--- src/rtl/pwm_pkg.sv ---
// Shared definitions for the PWM bank: channel state encoding,
// per-channel register offsets and CTRL bit positions.
package pwm_pkg;

    typedef enum logic [1:0] {
        IDLE = 2'd0,
        RUN  = 2'd1,
        HOLD = 2'd2
    } pwm_state_e;

    // Register offsets from a channel's base register.
    localparam int CTRL_OFS    = 0;
    localparam int PSC_OFS     = 1;
    localparam int PER_OFS     = 2;
    localparam int DUTY_OFS    = 3;
    localparam int REGS_PER_CH = 4;

    // CTRL register bit positions (bits 7:3 are ignored).
    localparam int EN_BIT      = 0;
    localparam int POL_BIT     = 1;
    localparam int ONESHOT_BIT = 2;

endpackage

--- src/rtl/pwm_channel.sv ---
// One PWM channel: IDLE/RUN/HOLD FSM, prescaler and period counters,
// and shadow copies of PRESCALE/PERIOD/DUTY/POL that only change at a
// period boundary so a mid-period register write never glitches the output.
module pwm_channel
    import pwm_pkg::*;
(
    input  logic       clk100,
    input  logic       reset_n,
    input  logic       en_i,
    input  logic       pol_i,
    input  logic       oneshot_i,
    input  logic [7:0] prescale_i,
    input  logic [7:0] period_i,
    input  logic [7:0] duty_i,
    output logic       pwm_o,
    output logic       period_tick_o,
    output logic       done_o,
    output pwm_state_e state_o
);

    pwm_state_e state_q, state_d;
    logic [7:0] psc_q, psc_d;
    logic [7:0] cnt_q, cnt_d;
    logic [7:0] psc_sh_q, psc_sh_d;
    logic [7:0] per_sh_q, per_sh_d;
    logic [7:0] duty_sh_q, duty_sh_d;
    logic       pol_sh_q, pol_sh_d;
    logic       pwm_q, pwm_d;
    logic       tick_q, tick_d;
    logic       done_q, done_d;

    logic       psc_tick;
    logic       wrap;

    assign psc_tick = (psc_q == psc_sh_q);
    assign wrap     = psc_tick && (cnt_q == per_sh_q);

    // Next-state, counter, shadow and output decode for the channel FSM.
    always_comb begin
        state_d   = state_q;
        psc_d     = psc_q;
        cnt_d     = cnt_q;
        psc_sh_d  = psc_sh_q;
        per_sh_d  = per_sh_q;
        duty_sh_d = duty_sh_q;
        pol_sh_d  = pol_sh_q;
        pwm_d     = pol_i;
        tick_d    = 1'b0;
        done_d    = 1'b0;

        case (state_q)
            IDLE: begin
                psc_d = 8'd0;
                cnt_d = 8'd0;
                if (en_i) begin
                    psc_sh_d  = prescale_i;
                    per_sh_d  = period_i;
                    duty_sh_d = duty_i;
                    pol_sh_d  = pol_i;
                    state_d   = RUN;
                end
            end
            RUN: begin
                if (!en_i) begin
                    // Disable wins over everything, including a wrap this cycle.
                    psc_d   = 8'd0;
                    cnt_d   = 8'd0;
                    state_d = IDLE;
                end else begin
                    pwm_d = (cnt_q < duty_sh_q) ^ pol_sh_q;
                    psc_d = psc_tick ? 8'd0 : psc_q + 8'd1;
                    if (psc_tick) begin
                        cnt_d = wrap ? 8'd0 : cnt_q + 8'd1;
                    end
                    if (wrap) begin
                        tick_d    = 1'b1;
                        psc_sh_d  = prescale_i;
                        per_sh_d  = period_i;
                        duty_sh_d = duty_i;
                        pol_sh_d  = pol_i;
                        if (oneshot_i) begin
                            done_d  = 1'b1;
                            state_d = HOLD;
                        end
                    end
                end
            end
            HOLD: begin
                psc_d = 8'd0;
                cnt_d = 8'd0;
                if (en_i) begin
                    done_d = 1'b1;
                end else begin
                    state_d = IDLE;
                end
            end
            default: begin
                psc_d   = 8'd0;
                cnt_d   = 8'd0;
                state_d = IDLE;
            end
        endcase
    end

    // State register; synchronous active-low reset clears everything.
    always_ff @(posedge clk100) begin
        if (!reset_n) begin
            state_q   <= IDLE;
            psc_q     <= 8'd0;
            cnt_q     <= 8'd0;
            psc_sh_q  <= 8'd0;
            per_sh_q  <= 8'd0;
            duty_sh_q <= 8'd0;
            pol_sh_q  <= 1'b0;
            pwm_q     <= 1'b0;
            tick_q    <= 1'b0;
            done_q    <= 1'b0;
        end else begin
            state_q   <= state_d;
            psc_q     <= psc_d;
            cnt_q     <= cnt_d;
            psc_sh_q  <= psc_sh_d;
            per_sh_q  <= per_sh_d;
            duty_sh_q <= duty_sh_d;
            pol_sh_q  <= pol_sh_d;
            pwm_q     <= pwm_d;
            tick_q    <= tick_d;
            done_q    <= done_d;
        end
    end

    assign pwm_o         = pwm_q;
    assign period_tick_o = tick_q;
    assign done_o        = done_q;
    assign state_o       = state_q;

endmodule

--- src/rtl/pwm_bank.sv ---
// Bank of NCH independent PWM channels driven from the I2C register file.
// The register bus is registered once here; every channel reads that copy.
// chan_state_o exposes each channel's FSM state (2 bits per channel).
module pwm_bank
    import pwm_pkg::*;
#(
    parameter int REGCOUNT = 20,
    parameter int NCH      = 2,
    parameter int REG_BASE = 8
) (
    input  logic                  clk100,
    input  logic                  reset_n,
    input  logic [8*REGCOUNT-1:0] registers_packed,
    output logic [NCH-1:0]        pwm,
    output logic [NCH-1:0]        period_tick,
    output logic [NCH-1:0]        done,
    output logic [2*NCH-1:0]      chan_state_o
);

    if (REG_BASE + REGS_PER_CH * NCH > REGCOUNT) begin : g_bad_map
        $error("pwm_bank: channel register map runs past REGCOUNT");
    end

    logic [8*REGCOUNT-1:0] regs_q;
    logic                  regs_unused;

    // Only some registers/bits are consumed; fold the whole copy so none dangle.
    assign regs_unused = ^regs_q;

    // Capture the register file every cycle.
    always_ff @(posedge clk100) begin
        if (!reset_n) begin
            regs_q <= '0;
        end else begin
            regs_q <= registers_packed;
        end
    end

    for (genvar n = 0; n < NCH; n++) begin : g_ch
        localparam int CB = REG_BASE + REGS_PER_CH * n;
        pwm_state_e ch_state;

        pwm_channel u_ch (
            .clk100        (clk100),
            .reset_n       (reset_n),
            .en_i          (regs_q[8*(CB+CTRL_OFS)+EN_BIT]),
            .pol_i         (regs_q[8*(CB+CTRL_OFS)+POL_BIT]),
            .oneshot_i     (regs_q[8*(CB+CTRL_OFS)+ONESHOT_BIT]),
            .prescale_i    (regs_q[8*(CB+PSC_OFS) +: 8]),
            .period_i      (regs_q[8*(CB+PER_OFS) +: 8]),
            .duty_i        (regs_q[8*(CB+DUTY_OFS) +: 8]),
            .pwm_o         (pwm[n]),
            .period_tick_o (period_tick[n]),
            .done_o        (done[n]),
            .state_o       (ch_state)
        );

        assign chan_state_o[2*n +: 2] = ch_state;
    end

endmodule
--- config.mk ---
export PLATFORM = asap7
export DESIGN_NAME = pwm_bank
export DESIGN_NICKNAME = d
export VERILOG_FILES = /design/src/rtl/pwm_pkg.sv /design/src/rtl/pwm_channel.sv /design/src/rtl/pwm_bank.sv
export SDC_FILE = /design/constraint.sdc
export NUM_CORES = 1
export LEC_CHECK = 0
export ABC_AREA = 1
export BUFFER_PORTS_ARGS = -buffer_cell BUFx3_ASAP7_75t_R
export CORE_ASPECT_RATIO = 1.2
export CORE_MARGIN = 1.5
export CORE_UTILIZATION = 40
export CORNER = TC
export CTS_CLUSTER_DIAMETER = 50
export CTS_CLUSTER_SIZE = 10
export DETAILED_ROUTE_END_ITERATION = 7
export GPL_TIMING_DRIVEN = 0
export SKIP_LAST_GASP = 1
export SYNTH_ARGS = -nofsm -noshare
export SYNTH_HDL_FRONTEND = slang
export SYNTH_HIERARCHICAL = 1
export SYNTH_MINIMUM_KEEP_SIZE = 0
export SYNTH_SLANG_ARGS = --single-unit
--- constraint.sdc ---
# times in ps, capacitances in fF
create_clock -name clk100 -period 320 [get_ports clk100]
set_clock_uncertainty 5 [all_clocks]
set_input_delay 16 -clock clk100 [delete_from_list [all_inputs] [get_ports clk100]]
set_output_delay 16 -clock clk100 [all_outputs]
set_load 0.5 [all_outputs]
==> flow_summary_export.csv, run 1 <==
group,metric,value,unit
power_and_ir_drop,finalPower,0.00137,W
timing,finalSetupViolations,0,
finish,multi_input_area,57.4,sq um
critical_path,slowest_stage,"DFFHQNx1",
floorplanning,rows,67,
timing,holdWs,10.3,ps
grt,grt_use_total,6.77,%
critical_path,crit_buf_inv,2,
synthesis,synth.cell_area,112,sq um
route,firstDrtPassIters,3,
synthesis,synthCells,823,
power_and_ir_drop,p_per_area,9500,nW/um^2
grt,overflow,0,
floorplanning,fp.coreArea,275,sq um
critical_path,crit_family,"flip-flops",
synthesis,yosys_warnings,34,
synthesis,postSynth.asyncResetShare,0,%
power_and_ir_drop,p_leak,136,nW
synthesis,syn_area_per_cell,0.136,sq um
clocking,cts-root-buf,"BUFx4",
finish,area_delta_synth_final,28.7,%
finish,num_antenna_cells,0,
placed_design,gp_congestion,0.531,
critical_path,cpPeakStageDelay,78,ps
critical_path,critPathLaunchType,"register",
clocking,cts_buffers,17,
grt,grt_pass1_vias,7215,
timing,period_needed,303,ps
clocking,cts_tree,"built",
critical_path,crit_type,"reg -> reg",
timing,worst_slew_pin_slew,112,ps
finish,final.fill_count,1375,
floorplanning,die_h,21.3,microns
timing,rsz0062_at_grt,"no",
clocking,htree_levels,4,
timing,fin_crit_sh,94.7,%
synthesis,synth-seq-cells,146,
timing,drv_slew,0,
timing,finalHoldViolations,0,
route,num_vias,7116,
clocking,cts_buffer_depth,2,
finish,fin_nets,1291,
route,drtIter0Drc,76,
route,antenna_left,0,
grt,grt_start_max_net_pins,17,
timing,relSlewSlack,65.0,%
critical_path,crit_arrival,374,ps
route,wl,2060,microns
clocking,insertion_delay,85,ps
timing,fmax,3.30,GHz
finish,register_area,42.6,sq um
placed_design,dp_hpwl,1490,microns
route,drcViolationCount,0,
clocking,cts.clk_slew.worst_paths,17,ps
timing,tns,0,ps
placed_design,io_buffers,65,
floorplanning,ios,172,
clocking,cts.sinks,146,
synthesis,ys_dominant_reg_cell,"DFFHQNx1",
synthesis,yosysSeqAreaShare,38.1,%
floorplanning,die_x,18.3,microns
route,post_drt_wl_per_cell,1.62,microns
floorplanning,start_util,40.6,%
clocking,post_cts_resized,0,
outcome,status,"completed",
worst_hold_path,hold_path_class,"in -> reg",
grt,grt_pass1_wl,3420,microns
route,via_per_inst,5.58,
finish,layout-drive-gt1-share,43.4,%
critical_path,cp_max_fo,10,
power_and_ir_drop,peakVddDrop,3.41,mV
floorplanning,dieArea,389,sq um
synthesis,syn_nets,985,
job,cap_viol_max_count,0,
synthesis,ys_types,34,
critical_path,critPathRequiredTime,391,ps
critical_path,setup.worst_path.end_class,"register",
critical_path,crit_chain,"XNOR2x2 -> NAND2x1 -> NOR2x1 -> NAND2x2 -> OAI21x1 -> BUFx6f -> BUFx12f -> NAND3x1 -> AOI21x1",
-- cells in the mapped netlist, types with 12 or more instances --
cell type | number | area share, %
AND2x2 | 68 | 5.3
AND3x1 | 28 | 2.2
AOI21x1 | 70 | 7.3
BUFx6f | 17 | 2.2
DFFHQNx1 | 146 | 38
INVx1 | 148 | 5.8
NAND2x1 | 48 | 3.8
NAND3x1 | 54 | 7.8
NOR2x1 | 50 | 3.9
OAI21x1 | 62 | 6.5
XNOR2x2 | 24 | 3.4
XOR2x1 | 12 | 1.9
XOR2x2 | 14 | 2.0
-- layout make-up --
type	instances	share of cell area, %
Buffer	37	3.59
Clock buffer	23	3.56
Clock inverter	9	0.791
Inverter	150	4.58
Multi-Input combinational cell	490	39.9
Sequential cell	146	29.6
Tap cell	134	2.72
Timing Repair Buffer	287	15.2
-- final timing paths --
| path | start | end | slack, ps | cells after the start |
|---|---|---|---|---|
| worst min register to register | regs_q[115] | g_ch[1].u_ch/per_sh_q[3] | 59 | 3 |
| worst max register to register | g_ch[0].u_ch/psc_q[0] | g_ch[0].u_ch/duty_sh_q[6] | 17 | 9 |
| worst max-delay path | g_ch[0].u_ch/psc_q[0] | g_ch[0].u_ch/duty_sh_q[6] | 17 | 9 |
| worst min-delay path | registers_packed[90] | regs_q[90] | 10 | 6 |
-- flip-flops by register name, indices dropped and copies added (netlist names) --
signal / flops
regs_q: 54
g_ch.u_ch/pol_sh_q: 2
g_ch.u_ch/done_o: 2
g_ch.u_ch/duty_sh_q: 16
g_ch.u_ch/psc_sh_q: 16
g_ch.u_ch/per_sh_q: 16
g_ch.u_ch/pwm_o: 2
g_ch.u_ch/period_tick_o: 2
g_ch.u_ch/cnt_q: 16
g_ch.u_ch/psc_q: 16
g_ch.u_ch/state_o: 4
-- through the flow --
step | setup WS [ps] | utilization (%) | instance area, sq um | instances
3_3_place_gp | 9.69 | 44.0 | 121 | 1022
4_1_cts | 6.14 | 51.9 | 143 | 1266
3_5_place_dp | 10.4 | 44.0 | 121 | 1022
5_1_grt | 5.68 | 52.2 | 144 | 1276
2_1_floorplan | 36.1 | - | 112 | 823
6_report | 17.0 | 52.2 | 144 | 1276
-- metal layers --
layer,wire (microns),up-vias,global-route usage (%)
M1,-,3132,-
M2,766,3762,13.1
M3,1150,159,15.4
M4,82,63,1.97
M5,68,0,2.09
M6,0,0,0
M7,0,-,0
-- worst min-delay path, cell delays in order --
cell and delay [ps]:
BUFx2 15, BUFx2 17, BUFx3 16, BUFx2 17, AND2x2 17, BUFx2 17
-- cell usage in the layout (no fill, tap or decap), drive strengths merged --
cell and instances:
BUF 347, INV 158, DFFHQN 146, AOI21 70, AND2 68, OAI21 62
NAND2 58, NAND3 54, NOR2 54, XNOR2 34, AND3 28, XOR2 26
MAJ 8, OR3 6, OR4 6, AO21 4, OA21 2, AOI22 2
OR2 2, NOR3 2, AO211 2, AOI211 2, CKINVDC 1
-- kinds of logic after synthesis --
group / after synthesis / share of synthesized area (%)
buffers and inverters: 187 / 10.5
adders and majority gates: 8 / 0.939
AOI/OAI and AO/OA: 144 / 15.3
DFF: 146 / 38.1
xor gates and xnor gates: 60 / 8.90
and+or+nand+nor: 278 / 26.3
-- where the power goes --
part | leakage [nW] | total, W | switching (W) | internal [W]
combinational | 94.0 | 0.000207 | 0.000102 | 0.000104
sequential | 32.5 | 0.000566 | 0.00000910 | 0.000557
clock | 8.92 | 0.000593 | 0.000240 | 0.000353
-- repair_timing --
item | CTS | global route
hold endpoints to repair | 60 | 7
setup buffers | 0 | 3
endpoints found under the setup margin | 0 | 35
hold buffers | 212 | 7
No activity file was read; power rests on OpenSTA's default activity.
==> run 2: changes to the inputs <==
--- a/config.mk
+++ b/config.mk
@@ -8,7 +8,7 @@
 export ABC_AREA = 1
 export BUFFER_PORTS_ARGS = -buffer_cell BUFx3_ASAP7_75t_R
 export CORE_ASPECT_RATIO = 1.2
-export CORE_MARGIN = 1.5
+export CORE_MARGIN = 1
 export CORE_UTILIZATION = 40
 export CORNER = TC
 export CTS_CLUSTER_DIAMETER = 50
==> flow_summary_export.csv, run 2 (synthesis gave the netlist of run 1 again) <==
group,metric,value,unit
timing,worst_slew_pin_slew,111,ps
floorplanning,ios,172,
power_and_ir_drop,p_leak,135,nW
clocking,insertion_delay,85,ps
clocking,htree_levels,4,
job,cap_viol_max_count,0,
route,drtIter0Drc,82,
route,m3WireLength,1130,microns
finish,fin_nets,1291,
finish,layout-drive-gt1-share,43.4,%
critical_path,cp_max_fo,10,
critical_path,setup.worst_path.end_class,"register",
timing,finalHoldViolations,0,
clocking,cts-root-buf,"BUFx4",
route,wl_m4,86,microns
power_and_ir_drop,peakVddDrop,3.80,mV
critical_path,crit_arrival,374,ps
outcome,status,"completed",
timing,relSlewSlack,65.3,%
timing,holdWs,10.4,ps
route,antenna_left,0,
floorplanning,die_h,20.3,microns
power_and_ir_drop,p_per_area,9350,nW/um^2
finish,regMostFlops,"regs_q",
clocking,cts_buffer_depth,2,
timing,finalSetupViolations,0,
route,firstDrtPassIters,4,
timing,tns,0,ps
finish,final_common_cell,"BUFx2",
floorplanning,dieArea,350,sq um
placed_design,dp_hpwl,1440,microns
timing,fmax,3.28,GHz
grt,grt_use_total,7.30,%
critical_path,crit_start,"g_ch[0].u_ch/psc_q[0]",
critical_path,reg2regPathDepth,9,
worst_hold_path,hold_path_class,"in -> reg",
floorplanning,die_x,17.3,microns
critical_path,r2r-start,"g_ch[0].u_ch/psc_q[0]",
finish,final_cell_mix,"BUFx2, INVx1, DFFHQNx1",
timing,period_needed,304,ps
grt,grt_pass1_vias,7187,
timing,drv_slew,0,
power_and_ir_drop,finalPower,0.00134,W
placed_design,gp_congestion,0.529,
finish,area_delta_synth_final,28.5,%
timing,rsz0062_at_grt,"no",
critical_path,crit_type,"reg -> reg",
timing,fin_crit_sh,95.1,%
critical_path,reg2reg_to,"g_ch[0].u_ch/duty_sh_q[6]",
clocking,cts_tree,"built",
finish,num_antenna_cells,0,
clocking,cts.clk_slew.worst_paths,17,ps
route,m2_length,722,microns
grt,grt_pass1_wl,3290,microns
timing,layout_setup_ws,15.6,ps
route,drcViolationCount,0,
critical_path,cp-endpoint,"g_ch[0].u_ch/duty_sh_q[6]",
route,post_drt_wl_per_cell,1.56,microns
clocking,cts.sinks,146,
route,via_per_inst,5.57,
finish,final.fill_count,1344,
clocking,cts_buffers,17,
route,num_vias,7111,
route,wl,1990,microns
critical_path,rrSetupSlack,16,ps
critical_path,critPathLaunchType,"register",
placed_design,dp_slack,8.24,ps
grt,grt_start_max_net_pins,17,
floorplanning,fp.coreArea,275,sq um
critical_path,critPathRequiredTime,389,ps
floorplanning,rows,67,
finish,largest_register_ffs,54,
grt,overflow,0,
floorplanning,start_util,40.6,%
placed_design,io_buffers,65,
-- run 2: area by class of cell --
class	count	area, sq um	share of cell area [%]
repair buffers	287	21.9	15.3
flip-flops and latches	146	42.6	29.7
multi-input cells	490	57.4	40.0
plain buffers	37	5.16	3.60
well taps	134	3.91	2.72
inverters	150	6.59	4.59
clock buffers	26	5.19	3.62
clock inverters	6	0.816	0.569
-- run 2: through the flow --
stage	utilization [%]	std cells	area, sq um
2_1_floorplan	-	823	112
3_3_place_gp	44.0	1022	121
3_5_place_dp	44.0	1022	121
4_1_cts	51.8	1266	143
5_1_grt	52.1	1276	144
6_report	52.1	1276	144
-- run 2: worst min path at each step --
stage | start | end | slack, ps | cells past startpoint
after floorplan | reset_n | g_ch[0].u_ch/pwm_o | 11 | 2
after global placement | registers_packed[94] | regs_q[94] | 32 | 2
after detailed placement | registers_packed[91] | regs_q[91] | 32 | 2
after CTS | registers_packed[112] | regs_q[112] | -7 | 5
after global routing | registers_packed[78] | regs_q[78] | 5 | 6
final | registers_packed[78] | regs_q[78] | 10 | 6
-- run 2: layer usage --
metal | up-vias | track usage [%] | share of wire, %
M1 | 3130 | - | -
M2 | 3751 | 13.9 | 36
M3 | 180 | 17.1 | 57
M4 | 50 | 2.19 | 4.3
M5 | 0 | 1.81 | 2.3
M6 | 0 | 0 | 0
M7 | - | 0 | 0
-- run 2: what timing repair did --
item	in CTS	in global routing
setup buffers	0	3
hold buffers	212	7
setup endpoints to repair	0	22
resized for setup	0	0
endpoints found under the hold margin	60	7
-- run 2: power by group --
group	leakage [nW]	total (W)	internal, W	switching (W)
Clock	8.45	0.000569	0.000343	0.000226
Sequential	32.5	0.000567	0.000557	0.00000914
Combinational	94.0	0.000206	0.000104	0.000102
Total	135	0.00134	0.00100	0.000337
-- run 2: worst max-delay path, stage by stage, from the launching register on --
cell      delay (ps)
DFFHQNx1          78
XNOR2x2           45
NAND2x1           15
NOR2x1            19
NAND2x2           30
OAI21x1           15
BUFx6f            27
BUFx12f           26
NAND3x1           16
AOI21x1           11
